<file path="src/rtl/mips_multicycle_ctrl_if.sv">
// Control bundle between the multicycle MIPS controller and its datapath.
// The controller drives strobes/selects from the master side; the datapath feeds back op/funct/flags.
interface mips_multicycle_ctrl_if;
    logic [5:0]  op;
    logic [5:0]  funct;
    logic        zero;
    logic        mem_ready;
    logic        PCWrite;
    logic        IRWrite;
    logic        MemRead;
    logic        MemWrite;
    logic        RegWrite;
    logic        IorD;
    logic        RegDst;
    logic        MemtoReg;
    logic        ALUSrcA;
    logic [1:0]  ALUSrcB;
    logic [1:0]  PCSrc;
    logic [3:0]  ALUControl;
    logic [3:0]  state;
    logic        trap;
    logic [31:0] retired;

    modport master (
        input  op, funct, zero, mem_ready,
        output PCWrite, IRWrite, MemRead, MemWrite, RegWrite,
        output IorD, RegDst, MemtoReg, ALUSrcA, ALUSrcB, PCSrc, ALUControl,
        output state, trap, retired
    );

    modport slave (
        output op, funct, zero, mem_ready,
        input  PCWrite, IRWrite, MemRead, MemWrite, RegWrite,
        input  IorD, RegDst, MemtoReg, ALUSrcA, ALUSrcB, PCSrc, ALUControl,
        input  state, trap, retired
    );
endinterface

</file>
<file path="src/rtl/mips_multicycle_ctrl.sv">
// Multicycle MIPS control FSM: Moore decode of the state register, with memory-ready
// gated strobes, a sticky illegal-instruction trap and a retired-instruction counter.
module mips_multicycle_ctrl (
    input  logic                   CLK,
    input  logic                   reset,
    mips_multicycle_ctrl_if.master bus
);
    typedef enum logic [3:0] {
        S_FETCH  = 4'd0,
        S_DECODE = 4'd1,
        S_MEMADR = 4'd2,
        S_MEMRD  = 4'd3,
        S_MEMWB  = 4'd4,
        S_MEMWR  = 4'd5,
        S_EXEC   = 4'd6,
        S_ALUWB  = 4'd7,
        S_BRANCH = 4'd8,
        S_ADDIEX = 4'd9,
        S_ADDIWB = 4'd10,
        S_JUMP   = 4'd11,
        S_TRAP   = 4'd12
    } state_e;

    localparam logic [3:0] ALU_ADD = 4'b0010;
    localparam logic [3:0] ALU_SUB = 4'b0110;
    localparam logic [3:0] ALU_AND = 4'b0000;
    localparam logic [3:0] ALU_OR  = 4'b0001;
    localparam logic [3:0] ALU_SLT = 4'b0111;

    state_e      state_q, state_d;
    logic        trap_q, trap_d;
    logic [31:0] retired_q, retired_d;

    logic        pc_write, ir_write, mem_read, mem_write, reg_write;
    logic        iord, reg_dst, memto_reg, alu_src_a;
    logic [1:0]  alu_src_b, pc_src;
    logic [3:0]  alu_ctrl;

    always_ff @(posedge CLK or negedge reset) begin
        if (!reset) begin
            state_q   <= S_FETCH;
            trap_q    <= 1'b0;
            retired_q <= 32'd0;
        end else begin
            state_q   <= state_d;
            trap_q    <= trap_d;
            retired_q <= retired_d;
        end
    end

    always_comb begin
        state_d = state_q;
        case (state_q)
            S_FETCH:  if (bus.mem_ready) state_d = S_DECODE;
            S_DECODE: begin
                case (bus.op)
                    6'b100011, 6'b101011: state_d = S_MEMADR;
                    6'b000000:            state_d = S_EXEC;
                    6'b000100:            state_d = S_BRANCH;
                    6'b001000:            state_d = S_ADDIEX;
                    6'b000010:            state_d = S_JUMP;
                    default:              state_d = S_TRAP;
                endcase
            end
            S_MEMADR: state_d = (bus.op == 6'b100011) ? S_MEMRD : S_MEMWR;
            S_MEMRD:  if (bus.mem_ready) state_d = S_MEMWB;
            S_MEMWB:  state_d = S_FETCH;
            S_MEMWR:  if (bus.mem_ready) state_d = S_FETCH;
            S_EXEC: begin
                case (bus.funct)
                    6'b100000, 6'b100010, 6'b100100,
                    6'b100101, 6'b101010: state_d = S_ALUWB;
                    default:              state_d = S_TRAP;
                endcase
            end
            S_ALUWB:  state_d = S_FETCH;
            S_BRANCH: state_d = S_FETCH;
            S_ADDIEX: state_d = S_ADDIWB;
            S_ADDIWB: state_d = S_FETCH;
            S_JUMP:   state_d = S_FETCH;
            S_TRAP:   state_d = S_TRAP;
            default:  state_d = S_TRAP;
        endcase
    end

    // Any entry into FETCH from another state is a completed instruction; TRAP never leaves.
    always_comb begin
        trap_d    = trap_q | (state_d == S_TRAP);
        retired_d = retired_q;
        if (state_d == S_FETCH && state_q != S_FETCH)
            retired_d = retired_q + 32'd1;
    end

    always_comb begin
        pc_write  = 1'b0;
        ir_write  = 1'b0;
        mem_read  = 1'b0;
        mem_write = 1'b0;
        reg_write = 1'b0;
        iord      = 1'b0;
        reg_dst   = 1'b0;
        memto_reg = 1'b0;
        alu_src_a = 1'b0;
        alu_src_b = 2'b00;
        pc_src    = 2'b00;
        alu_ctrl  = ALU_ADD;
        case (state_q)
            S_FETCH: begin
                mem_read  = 1'b1;
                alu_src_b = 2'b01;
                ir_write  = bus.mem_ready;
                pc_write  = bus.mem_ready;
            end
            S_DECODE: alu_src_b = 2'b11;
            S_MEMADR: begin
                alu_src_a = 1'b1;
                alu_src_b = 2'b10;
            end
            S_MEMRD: begin
                mem_read = 1'b1;
                iord     = 1'b1;
            end
            S_MEMWB: begin
                reg_write = 1'b1;
                memto_reg = 1'b1;
            end
            S_MEMWR: begin
                iord      = 1'b1;
                mem_write = bus.mem_ready;
            end
            S_EXEC: begin
                alu_src_a = 1'b1;
                case (bus.funct)
                    6'b100010: alu_ctrl = ALU_SUB;
                    6'b100100: alu_ctrl = ALU_AND;
                    6'b100101: alu_ctrl = ALU_OR;
                    6'b101010: alu_ctrl = ALU_SLT;
                    default:   alu_ctrl = ALU_ADD;
                endcase
            end
            S_ALUWB: begin
                reg_write = 1'b1;
                reg_dst   = 1'b1;
            end
            S_BRANCH: begin
                alu_src_a = 1'b1;
                alu_ctrl  = ALU_SUB;
                pc_src    = 2'b01;
                pc_write  = bus.zero;
            end
            S_ADDIEX: begin
                alu_src_a = 1'b1;
                alu_src_b = 2'b10;
            end
            S_ADDIWB: reg_write = 1'b1;
            S_JUMP: begin
                pc_src   = 2'b10;
                pc_write = 1'b1;
            end
            default: ;
        endcase
        // Reset overrides the decode combinationally so strobes drop without waiting for a clock.
        if (!reset) begin
            pc_write  = 1'b0;
            ir_write  = 1'b0;
            mem_read  = 1'b0;
            mem_write = 1'b0;
            reg_write = 1'b0;
            iord      = 1'b0;
            reg_dst   = 1'b0;
            memto_reg = 1'b0;
            alu_src_a = 1'b0;
            alu_src_b = 2'b01;
            pc_src    = 2'b00;
            alu_ctrl  = ALU_ADD;
        end
    end

    assign bus.PCWrite    = pc_write;
    assign bus.IRWrite    = ir_write;
    assign bus.MemRead    = mem_read;
    assign bus.MemWrite   = mem_write;
    assign bus.RegWrite   = reg_write;
    assign bus.IorD       = iord;
    assign bus.RegDst     = reg_dst;
    assign bus.MemtoReg   = memto_reg;
    assign bus.ALUSrcA    = alu_src_a;
    assign bus.ALUSrcB    = alu_src_b;
    assign bus.PCSrc      = pc_src;
    assign bus.ALUControl = alu_ctrl;
    assign bus.state      = state_q;
    assign bus.trap       = trap_q;
    assign bus.retired    = retired_q;
endmodule

</file>
<file path="src/flat_wrapper.sv">
// flat-port wrapper written by rule: the top's interface ports become plain ports
module mips_multicycle_ctrl_flat 
  (CLK, reset, bus_op, bus_funct, bus_zero, bus_mem_ready, bus_PCWrite, bus_IRWrite, bus_MemRead, bus_MemWrite, bus_RegWrite, bus_IorD, bus_RegDst, bus_MemtoReg, bus_ALUSrcA, bus_ALUSrcB, bus_PCSrc, bus_ALUControl, bus_state, bus_trap, bus_retired);
  mips_multicycle_ctrl_if bus_i ();
  input  logic CLK;
  input  logic reset;
  input wire logic [$bits(bus_i.op)-1:0] bus_op;
  input wire logic [$bits(bus_i.funct)-1:0] bus_funct;
  input wire logic [$bits(bus_i.zero)-1:0] bus_zero;
  input wire logic [$bits(bus_i.mem_ready)-1:0] bus_mem_ready;
  output wire logic [$bits(bus_i.PCWrite)-1:0] bus_PCWrite;
  output wire logic [$bits(bus_i.IRWrite)-1:0] bus_IRWrite;
  output wire logic [$bits(bus_i.MemRead)-1:0] bus_MemRead;
  output wire logic [$bits(bus_i.MemWrite)-1:0] bus_MemWrite;
  output wire logic [$bits(bus_i.RegWrite)-1:0] bus_RegWrite;
  output wire logic [$bits(bus_i.IorD)-1:0] bus_IorD;
  output wire logic [$bits(bus_i.RegDst)-1:0] bus_RegDst;
  output wire logic [$bits(bus_i.MemtoReg)-1:0] bus_MemtoReg;
  output wire logic [$bits(bus_i.ALUSrcA)-1:0] bus_ALUSrcA;
  output wire logic [$bits(bus_i.ALUSrcB)-1:0] bus_ALUSrcB;
  output wire logic [$bits(bus_i.PCSrc)-1:0] bus_PCSrc;
  output wire logic [$bits(bus_i.ALUControl)-1:0] bus_ALUControl;
  output wire logic [$bits(bus_i.state)-1:0] bus_state;
  output wire logic [$bits(bus_i.trap)-1:0] bus_trap;
  output wire logic [$bits(bus_i.retired)-1:0] bus_retired;
  assign bus_i.op = bus_op;
  assign bus_i.funct = bus_funct;
  assign bus_i.zero = bus_zero;
  assign bus_i.mem_ready = bus_mem_ready;
  assign bus_PCWrite = bus_i.PCWrite;
  assign bus_IRWrite = bus_i.IRWrite;
  assign bus_MemRead = bus_i.MemRead;
  assign bus_MemWrite = bus_i.MemWrite;
  assign bus_RegWrite = bus_i.RegWrite;
  assign bus_IorD = bus_i.IorD;
  assign bus_RegDst = bus_i.RegDst;
  assign bus_MemtoReg = bus_i.MemtoReg;
  assign bus_ALUSrcA = bus_i.ALUSrcA;
  assign bus_ALUSrcB = bus_i.ALUSrcB;
  assign bus_PCSrc = bus_i.PCSrc;
  assign bus_ALUControl = bus_i.ALUControl;
  assign bus_state = bus_i.state;
  assign bus_trap = bus_i.trap;
  assign bus_retired = bus_i.retired;
  mips_multicycle_ctrl u_core (.CLK(CLK), .reset(reset), .bus(bus_i));
endmodule
</file>
<file path="config.mk">
export PLATFORM = ihp-sg13g2
export DESIGN_NAME = mips_multicycle_ctrl_flat
export DESIGN_NICKNAME = d
export VERILOG_FILES = /design/src/rtl/mips_multicycle_ctrl_if.sv /design/src/rtl/mips_multicycle_ctrl.sv /design/src/flat_wrapper.sv
export SDC_FILE = /design/constraint.sdc
export NUM_CORES = 1
export LEC_CHECK = 0
export ABC_AREA = 0
export BUFFER_PORTS_ARGS = -buffer_cell sg13g2_buf_2
export CAP_MARGIN = 15
export CORE_AREA = 22 22 138 141
export DETAILED_ROUTE_END_ITERATION = 10
export DIE_AREA = 0 0 160 163
export MAX_ROUTING_LAYER = Metal4
export PLACE_DENSITY = 0.67
export SLEW_MARGIN = 10
export SYNTH_ARGS = -nofsm -noshare
export SYNTH_HDL_FRONTEND = slang
export SYNTH_SLANG_ARGS = --single-unit
</file>
<file path="constraint.sdc">
create_clock -name CLK -period 1.65 [get_ports CLK]
set_input_delay 0.33 -clock CLK [delete_from_list [all_inputs] [get_ports CLK]]
set_output_delay 0.33 -clock CLK [all_outputs]
set_load 0.01 [all_outputs]
</file>
Yosys cells after proc, flatten, opt, wreduce, memory -nomap -nowiden
Cells that the tools add are included. W data, S select, Z words.

Register bits after elaboration: 37. Input bits: 16. Output and inout port bits: 54.

Add/sub/neg operators: 1. Equal/unequal tests: 22. Multiplexer cells: 32. Bitwise operators: 1. Reduce and logical (&&, ||, !) cells: 13.

Operator list (count): $eq A6 B6 Y1 const B (7); $add A32 B1 Y32 const B (1); $pmux W4 S8 (1); $eq A4 B4 Y1 const B (5); $mux W4 (5); $pmux W4 S5 (1); $mux W1 (17); $eq A4 B3 Y1 const B (4); $pmux W3 S4 (1); $reduce_or A5 Y1 (2); $eq A4 B2 Y1 const B (2); $logic_not A4 Y1 (2); $pmux W4 S2 (1); $reduce_or A2 Y1 (4); $eq A6 B2 Y1 const B (1); $eq A6 B3 Y1 const B (1); $eq A6 B4 Y1 const B (1); $logic_not A6 Y1 (1); $pmux W2 S3 (1); $eq A4 B1 Y1 const B (1); $mux W2 (2); $pmux W2 S2 (1); $reduce_bool A4 Y1 (1); $reduce_or A4 Y1 (1); other kinds (5) (5).

Longest topological paths before layout
Gate-level depths: netlist of run 1.

Depth after elaboration: 6. Depth in mapped cells: 9. Mapped depth without buffers: 6.

Worst setup path after synthesis of run 1
No wires, ideal clock.

Path kind: input to register. From: input bus_op[4]. To: register u_core.retired_q[15] (netlist: u_core.bus.retired[15]). Setup time: 0.124 ns. Data arrival time: 1.305 ns. Required time: 1.526 ns. Slack: 0.221 ns. Stages: 8. Buffers on the path: 2. Cells stage by stage: or2_1 nor4_1 nor4_1 or3_1 buf_4 buf_4 nor4_2 xor2_1.

Word-level cells in the longest chain between the ends: 6. Elaborated cells on any way between the ends: 12. Classes of those cells: eq/ne (5); mux (3); reduce/logical (4).

RTL lines: start, declared (RTL line flat_wrapper.sv:7) `input wire logic [$bits(bus_i.op)-1:0] bus_op;`; $eq A6 B6 Y1, on equally long branches (RTL line mips_multicycle_ctrl.sv:56, mips_multicycle_ctrl.sv:65); $reduce_or A2 Y1 (RTL line mips_multicycle_ctrl.sv:56) `case (bus.op)`; $pmux W4 S5 (RTL line mips_multicycle_ctrl.sv:56); $pmux W4 S8 * (RTL line mips_multicycle_ctrl.sv:53) `case (state_q)`; $logic_not A4 Y1 * (RTL line mips_multicycle_ctrl.sv:90) `if (state_d == S_FETCH && state_q != S_FETCH)`; $logic_and A1 B1 Y1 * (RTL line mips_multicycle_ctrl.sv:90); end signal, assigned (RTL line mips_multicycle_ctrl.sv:47) `retired_q <= retired_d;`; end, declared (RTL line mips_multicycle_ctrl.sv:32) `logic [31:0] retired_q, retired_d;`.

Every way passes the cells marked *; elsewhere a longest branch is shown, timed or not. A chain may end at the register's enable or synchronous reset.

Worst setup path in the final report of run 1
From: register u_core.state_q[2] (netlist: u_core.bus.state[2]). To: output bus_PCWrite.

Word-level cells in the longest chain between the ends: 3. Elaborated cells on any way between the ends: 5. Classes of those cells: eq/ne (2); mux (2); reduce/logical (1).

RTL lines: start, declared (RTL line mips_multicycle_ctrl.sv:30) `state_e state_q, state_d;`; start signal, assigned (RTL line mips_multicycle_ctrl.sv:45) `state_q <= state_d;`; $eq A4 B4 Y1 / $logic_not A4 Y1 (equally long branches) (RTL line mips_multicycle_ctrl.sv:107) `case (state_q)`; $pmux W1 S3 * (RTL line mips_multicycle_ctrl.sv:107); $mux W1 * (RTL line mips_multicycle_ctrl.sv:163) `if (!reset) begin`; end, declared (RTL line flat_wrapper.sv:11) `output wire logic [$bits(bus_i.PCWrite)-1:0] bus_PCWrite;`.

Marked as above.

==> results of run 1 <==
==> per-layer routing <==
metal	GRT usage, %	part of all wire [%]	up-vias
Metal1	-	-	1185
Metal2	13.4	55	987
Metal3	8.06	43	32
Metal4	0	1.7	0
Metal5	-	0	-
==> stage by stage <==
stage	utilization, %	cells
2_1_floorplan	-	265
3_3_place_gp	39.4	358
3_5_place_dp	39.4	358
4_1_cts	40.5	370
5_1_grt	40.8	372
6_report	40.8	372
==> flip-flops by register name, summed over array words and instances (netlist names) <==
register / flops
u_core.bus.state: 4
u_core.bus.trap: 1
u_core.bus.retired: 32
==> worst max-delay path: cells and delay by family (launching register included) <==
family / cells / cell delay, ns
simple gates: 4 / 0.46
buf+inv: 3 / 0.32
flops: 1 / 0.21
==> layout make-up <==
type / count / area (um^2)
tie cells: 1 / 7.26
clock inverters: 3 / 16.3
inverters: 10 / 56.2
clock buffers: 9 / 131
fillers: 861 / 8020
multi-input cells: 198 / 2450
repair buffers: 114 / 1060
flip-flops and latches: 37 / 1810
==> what timing repair did <==
item / 4_1_cts / 5_1_grt
setup buffers: 0 / 2
gates resized for setup: 1 / 6
pin swaps: 0 / 3
endpoints found under the setup margin: 1 / 7
==> cells in the mapped netlist (5+ instances only) <==
master,count,area (um^2)
nor2b_1,6,54.4
nand2_1,21,152
nor3_1,6,54.4
and4_1,5,72.6
o21ai_1,8,72.6
or2_1,9,81.6
dfrbpq_1,37,1810
and2_1,8,72.6
buf_4,6,87.1
nand4_1,9,98.0
buf_1,5,36.3
xor2_1,29,421
xnor2_1,5,72.6
nor2_1,12,87.1
nor4_1,6,65.3
nor4_2,30,653
nand3_1,15,136
buf_8,5,118
a21oi_1,6,54.4
inv_1,9,49.0
==> cell families after synthesis <==
kind of cell           count (synthesis)
AO/OA/AOI/OAI                         21
AND/OR/NAND/NOR                      143
buffers and inverters                 29
other                                  1
XOR/XNOR                              34
flip-flops                            37
==> power breakdown <==
group	internal [uW]	total, uW	switching (uW)
Sequential	1180	1180	0
Combinational	20.0	52.5	32.5
Clock	205	412	206
==> final timing paths <==
| path | startpoint | to | slack (ns) | cells after the start |
|---|---|---|---|---|
| worst max-delay path | u_core.bus.state[2] | bus_PCWrite | 0.11 | 7 |
| worst min-delay path | u_core.bus.retired[19] | u_core.bus.retired[19] | 0.29 | 1 |
| worst max register to register | u_core.bus.retired[0] | u_core.bus.retired[25] | 0.13 | 6 |
| worst min register to register | u_core.bus.retired[19] | u_core.bus.retired[19] | 0.29 | 1 |
| max in group asynchronous | reset | u_core.bus.retired[3] | 0.54 | 4 |
| min in group asynchronous | reset | u_core.bus.retired[17] | 0.57 | 2 |
==> results.cfg, run 1 <==
[status]
status = completed

[detailed_routing]
vias = 2204
drt_wl_total_um = 9720
wl_per_cell_um = 26.1
detail-route-antenna-nets = 0
wl_metal4_um = 168
viasPerCell = 5.92
drc = 0
wl_metal2_um = 5340
wl_metal3_um = 4210
drt_iter0_drc = 121
drt-pass1-iter-count = 4

[sta]
finalCritPeriodShare_pct = 93.1
fanout_violations = 0
setup_violations = 0
finalCriticalPeriod_ns = 1.54
finalSetupTns_ns = 0
finalHoldViolCount = 0
slew_headroom_pct = 90.7
maxSlewViolCount = 0
layout_setup_ws_ns = 0.113
max_freq_mhz = 651
rsz0062_at_grt = false
fin_skew_ns = 0.00524
tightest_slew_ns = 0.233
holdWs_ns = 0.286

[grt]
grt_usage_pct = 7.26
grt_pass1_vias = 2352
grt_max_degree = 9
overflow = 0
grt_pass1_wl_um = 15500
antenna_found_initial = 0

[clock_tree]
cts_buffers = 9
clk_pin_slew_ns = 0.04
cts_root_buffer = buf_4
cts.sinks = 37
cts_htree_levels = 3
cts_max_path_buffers = 2
tritoncts = built
insertion_delay_ns = 0.23
cts_hold_buf = 0

[pwr]
p_leak_uw = 0.524
power.total_uw = 1650
cellPowerDensity_nw_per_um2 = 298
peakVddDrop_mv = 2.62

[run]
drv_cap = 0

[floorplanning]
rows = 31
die_h_um = 163
taps = 0
die-area_um2 = 26100
die_w_um = 160
start_util_pct = 33.7
ios = 70
core_region_area_um2 = 13600

[synthesis]
syn_area_um2 = 4570
synthMuxAreaShare_pct = 0
syn-num-nets = 281
synth-compound-area-share_pct = 4.60
synth_comb_area_leader = simple AND/OR/NAND/NOR gates
ys_seq_elements = 37
synth_xor_area_share_pct = 10.8
yosys.area_share.simple_pct = 37.7
seq_area_frac_synth_pct = 39.6
postSynthCellCount = 265
ys_warn_count = 1
synth_top_flop_cell = dfrbpq_1
synth_cell_types = 31
synth.avg_cell_area_um2 = 17.3

[critical_path]
path_common_cell = buf_2
cp_max_fo = 8
crit_slowest_cell = dfrbpq_1
critPathMaxStageDelay_ns = 0.21
endpoint_kind = output pin
crit_type = reg -> out
cp_cell_sequence = buf_2 > buf_1 > nor2_2 > and3_1 > and2_1 > or3_1 > buf_2
start_kind = flip-flop
worstPathRequired_ns = 1.32
cp.arrival_ns = 1.21

[cells_and_area]
syn_to_final_growth_pct = 21.0
antenna_cells = 0
drive_gt1_share_pct = 36.8
finalNetCount = 387
final_cell_area_um2 = 5530
mostFrequentLayoutCell = buf_2
final_cell_mix = buf_2, dfrbpq_1, nor4_2

[placed_design]
dp_hpwl_um = 7860
place_congestion = 0.673
preCtsSetupSlack_ns = 0.00572
dpl-instance-area_um2 = 5350
portBuffers = 68

[hold_path]
hold_path_class = reg -> reg
Note: power is estimated with default switching activity, not from simulation.
==> run 2: changes to the inputs <==
--- a/config.mk
+++ b/config.mk
@@ -6,7 +6,7 @@
 export NUM_CORES = 1
 export LEC_CHECK = 0
 export ABC_AREA = 0
-export BUFFER_PORTS_ARGS = -buffer_cell sg13g2_buf_2
+export BUFFER_PORTS_ARGS = -buffer_cell sg13g2_buf_4
 export CAP_MARGIN = 15
 export CORE_AREA = 22 22 138 141
 export DETAILED_ROUTE_END_ITERATION = 10
==> run 2 against run 1 <==
Net effect: global-route usage is essentially flat; utilization grew 2.5 points; via count grew 1.9%; sequential share of layout area shrank 1.9 points; sequential cell count is the same; die area is the same; total power grew 0.54%; clock skew grew 0.00086 ns; register-to-register slack lost 0.02 ns; highest routed layer unchanged.
==> results.cfg, run 2 (synthesized netlist as in run 1, its figures left out) <==
[status]
status = completed

[detailed_routing]
viasPerCell = 6.09
drt_wl_total_um = 9760
drt_iter0_drc = 122
vias = 2246
detail-route-antenna-nets = 0
wl_per_cell_um = 26.4
drt-pass1-iter-count = 4
drc = 0

[placed_design]
dpl-instance-area_um2 = 5710
dp_hpwl_um = 7920
portBuffers = 68
place_congestion = 0.672
dp.cells = 357

[sta]
fin_skew_ns = 0.00610
finalSetupTns_ns = 0
finalCritPeriodShare_pct = 93.1
fanout_violations = 0
finalCriticalPeriod_ns = 1.54
rsz0062_at_grt = true
slew_headroom_pct = 90.5
finalHoldViolCount = 0
max_freq_mhz = 651
setup_violations = 0
maxSlewViolCount = 0
tightest_slew_ns = 0.238

[floorplanning]
die-area_um2 = 26100
die_h_um = 163
core_region_area_um2 = 13600
die_w_um = 160
start_util_pct = 33.7
taps = 0
rows = 31
ios = 70

[pwr]
p_leak_uw = 0.508
peakVddDrop_mv = 3.11
power.total_uw = 1660
cellPowerDensity_nw_per_um2 = 282

[clock_tree]
cts_buffers = 9
postCtsSetupBuffers = 0
cts_htree_levels = 3
clk_pin_slew_ns = 0.04
cts_max_path_buffers = 2
tritoncts = built
cts_root_buffer = buf_4
cts.sinks = 37
insertion_delay_ns = 0.23

[grt]
overflow = 0
grt_pass1_vias = 2366
antenna_found_initial = 0
grt_max_degree = 9
grt_pass1_wl_um = 15300
grt_usage_pct = 7.23

[cells_and_area]
drive_gt1_share_pct = 35.0
final_util_pct = 43.4
nFillCells = 852
largest_reg_flops = 32
syn_to_final_growth_pct = 28.5
mostFrequentLayoutCell = buf_4
final_cell_area_um2 = 5880
final_cell_mix = buf_4, dfrbpq_1, nor4_2
final_cells = 369
antenna_cells = 0
finalNetCount = 384

[critical_path]
crit_slowest_cell = and4_1
cp.arrival_ns = 1.64
start_kind = flip-flop
cp_max_fo = 8
critPathMaxStageDelay_ns = 0.32
startpoint = u_core.bus.retired[0]
r2r_start = u_core.bus.retired[0]
endpoint_kind = flip-flop
cp_cell_sequence = nand4_1 > buf_1 > nor4_2 > and4_1 > buf_1 > nand2_1 > nor4_2 > xor2_1
crit_type = reg -> reg
worstPathRequired_ns = 1.75

[hold_path]
min_from = u_core.bus.retired[30]
hold_path_class = reg -> reg

[run]
drv_cap = 0
## run 2: through the flow
step / setup slack [ns] / hold WS, ns
after floorplan: 0.221 / 0.281
final: 0.115 / 0.293
after detailed placement: -0.00000322 / 0.288
after global routing: -0.0221 / 0.314
after CTS: 0.0323 / 0.300
after global placement: 0.0109 / 0.279
## run 2: worst max-delay path, delay by kind of cell, from the launching register on
kind	cells	cell delay, ns
buffers and inverters	2	0.25
XOR/XNOR	1	0.13
AND/OR/NAND/NOR	5	0.81
flip-flops	1	0.23
## run 2: final timing paths
check                      slack, ns  cells past startpoint                     end
max                             0.11                      8  u_core.bus.retired[27]
min                             0.29                      1  u_core.bus.retired[30]
max reg2reg                     0.11                      8  u_core.bus.retired[27]
min reg2reg                     0.29                      1  u_core.bus.retired[30]
max in group asynchronous       0.60                      4  u_core.bus.retired[13]
min in group asynchronous       0.50                      2   u_core.bus.retired[8]
## run 2: what timing repair did
action	4_1_cts	5_1_grt
hold buffers	0	0
endpoints found under the setup margin	1	14
pin swaps	0	0
resized for setup	1	2
## run 2: power breakdown
part | switching [uW] | internal (uW)
logic | 32.6 | 28.5
clock network | 206 | 205
registers | 0 | 1180
total | 239 | 1420
## run 2: final cells by class
| cell class | instances | area, um^2 | share of cell area, % |
|---|---|---|---|
| clock buffer | 9 | 131 | 2.22 |
| clock inverter | 3 | 16.3 | 0.278 |
| inverter | 10 | 56.2 | 0.957 |
| multi-input combinational | 198 | 2450 | 41.6 |
| sequential | 37 | 1810 | 30.8 |
| tie | 1 | 7.26 | 0.123 |
| timing repair buffer | 111 | 1410 | 24.0 |
## run 2: routing by layer
metal | wire length (um) | part of all wire (%) | up-vias | GRT usage (%)
Metal5 | 0 | 0 | - | -
Metal3 | 4220 | 43 | 35 | 7.97
Metal1 | - | - | 1181 | -
Metal2 | 5430 | 56 | 1030 | 13.5
Metal4 | 112 | 1.1 | 0 | 0
==> run 3: changes to the inputs <==
--- a/config.mk
+++ b/config.mk
@@ -8,9 +8,9 @@
 export ABC_AREA = 0
 export BUFFER_PORTS_ARGS = -buffer_cell sg13g2_buf_4
 export CAP_MARGIN = 15
-export CORE_AREA = 22 22 138 141
+export CORE_AREA = 18 18 134 137
 export DETAILED_ROUTE_END_ITERATION = 10
-export DIE_AREA = 0 0 160 163
+export DIE_AREA = 0 0 152 155
 export MAX_ROUTING_LAYER = Metal4
 export PLACE_DENSITY = 0.67
 export SLEW_MARGIN = 10
==> run 3 against run 2 <==
Net effect: maximum frequency fell by 0.41%; final cell count rose by 3.0%; die area is 9.7% lower; clock power down 1%; sequential cell count unchanged; global-route usage up 0.57 points; combinational power is essentially flat; highest routed layer unchanged; utilization grew 0.88 points; largest cell class unchanged; critical path depth is 1 lower; sequential power about the same; count of clock-buffer cells in the layout did not move; cell area is 2.0% higher.
==> results.cfg, run 3 (synthesized netlist as in run 1, its figures left out) <==
[critical_path]
cp.arrival_ns = 1.65
rrSetupSlack_ns = 0.11
cp_cell_sequence = nand4_1 > nor4_2 > and4_1 > buf_2 > nand4_1 > nor4_2 > xor2_1
cp_max_fo = 5
worstPathRequired_ns = 1.76
endpoint_kind = flip-flop
critPathMaxStageDelay_ns = 0.28
startpoint = u_core.bus.retired[3]
start_kind = flip-flop
crit_slowest_cell = and4_1
r2r_start = u_core.bus.retired[3]
crit_type = reg -> reg

[sta]
finalCriticalPeriod_ns = 1.54
setup_violations = 0
finalSetupTns_ns = 0
finalCritPeriodShare_pct = 93.4
slew_headroom_pct = 88.8
finalHoldViolCount = 0
rsz0062_at_grt = false
fin_skew_ns = 0.00393
fanout_violations = 0
maxSlewViolCount = 0
max_freq_mhz = 649
tightest_slew_ns = 0.281

[detailed_routing]
drt_wl_total_um = 9330
detail-route-antenna-nets = 0
drt-pass1-iter-count = 4
vias = 2236
drc = 0
viasPerCell = 5.88
wl_metal4_um = 105
wl_metal2_um = 5240
wl_metal3_um = 3990
drt_iter0_drc = 147
wl_per_cell_um = 24.6

[clock_tree]
cts_htree_levels = 3
cts_hold_buf = 0
postCtsSetupBuffers = 0
tritoncts = built
cts_buffers = 9
cts_root_buffer = buf_4
cts_resized = 0
clk_pin_slew_ns = 0.04
cts_max_path_buffers = 2
cts.sinks = 37
insertion_delay_ns = 0.22

[placed_design]
place_congestion = 0.646
dp_hpwl_um = 7570
portBuffers = 68

[cells_and_area]
final_cell_mix = buf_4, dfrbpq_1, buf_1
drive_gt1_share_pct = 35.3
final_util_pct = 44.2
finalNetCount = 395
antenna_cells = 0
mostFrequentLayoutCell = buf_4
largest_reg_flops = 32
syn_to_final_growth_pct = 31.2

[status]
status = completed

[grt]
overflow = 0
grt_pass1_vias = 2371
grt_usage_pct = 7.81
antenna_found_initial = 0
grt_max_degree = 9
grt_pass1_wl_um = 15100

[floorplanning]
die-area_um2 = 23600
ios = 70
core_region_area_um2 = 13600
die_w_um = 152
start_util_pct = 33.7
rows = 31
die_h_um = 155
taps = 0

[pwr]
cellPowerDensity_nw_per_um2 = 276
power_switching_uw = 235
p_leak_uw = 0.505
clock_power_share_pct = 24.7
p_int_uw = 1420
p_seq_share_pct = 71.6
p_comb_share_pct = 3.7
peakVddDrop_mv = 3.90
p_sw_share_pct = 14.2

[hold_path]
hold_path_class = reg -> reg
min_from = u_core.bus.trap

[run]
drv_cap = 0
[run 3: power groups by stage]
stage               clock (uW)  combinational (uW)  sequential, uW
CTS                        426                61.1            1180
finish                     408                60.9            1190
global placement             0                59.1            1200
detailed placement           0                60.7            1200
floorplan                    0                15.3            1200
global route               465                66.7            1180
[run 3: critical path: cells and delay by family, from the launching register on]
family                    cells  cell delay (ns)
xor gates and xnor gates      1             0.12
DFF                           1             0.20
buffers and inverters         1             0.13
and+or+nand+nor               5             0.98
[run 3: metrics by stage]
| stage | hold slack, ns | std cells | area (um^2) | power (uW) | worst slack (ns) |
|---|---|---|---|---|---|
| final | 0.288 | 380 | 6000 | 1650 | 0.108 |
| after detailed placement | 0.281 | 368 | 5830 | 1260 | 0.00620 |
| after CTS | 0.293 | 380 | 5980 | 1670 | 0.00305 |
| after global placement | 0.278 | 368 | 5830 | 1260 | 0.0356 |
| after floorplan | 0.281 | 265 | 4570 | 1220 | 0.221 |
| after global routing | 0.302 | 380 | 6000 | 1710 | 0.00311 |
[run 3: path summary, 6_finish.rpt]
kind	depth (start not counted)	to
max reg2reg	7	u_core.bus.retired[30]
min in group asynchronous	2	u_core.bus.retired[10]
max in group asynchronous	4	u_core.bus.retired[25]
max	7	u_core.bus.retired[30]
min reg2reg	1	u_core.bus.trap
min	1	u_core.bus.trap
[run 3: routing by layer]
metal / up-vias / part of all wire [%] / track usage (%)
Metal5: - / 0 / -
Metal3: 23 / 43 / 8.24
Metal4: 0 / 1.1 / 0
Metal2: 1010 / 56 / 15.0
Metal1: 1203 / - / -
[run 3: final cells by class]
cell class                      instances  area (um^2)
Tie cell                                1         7.26
Clock buffer                            9          131
Sequential cell                        37         1810
Multi-Input combinational cell        198         2440
Timing Repair Buffer                  122         1530
Inverter                               10         56.2
Clock inverter                          3         16.3
Fill cell                             834         7560
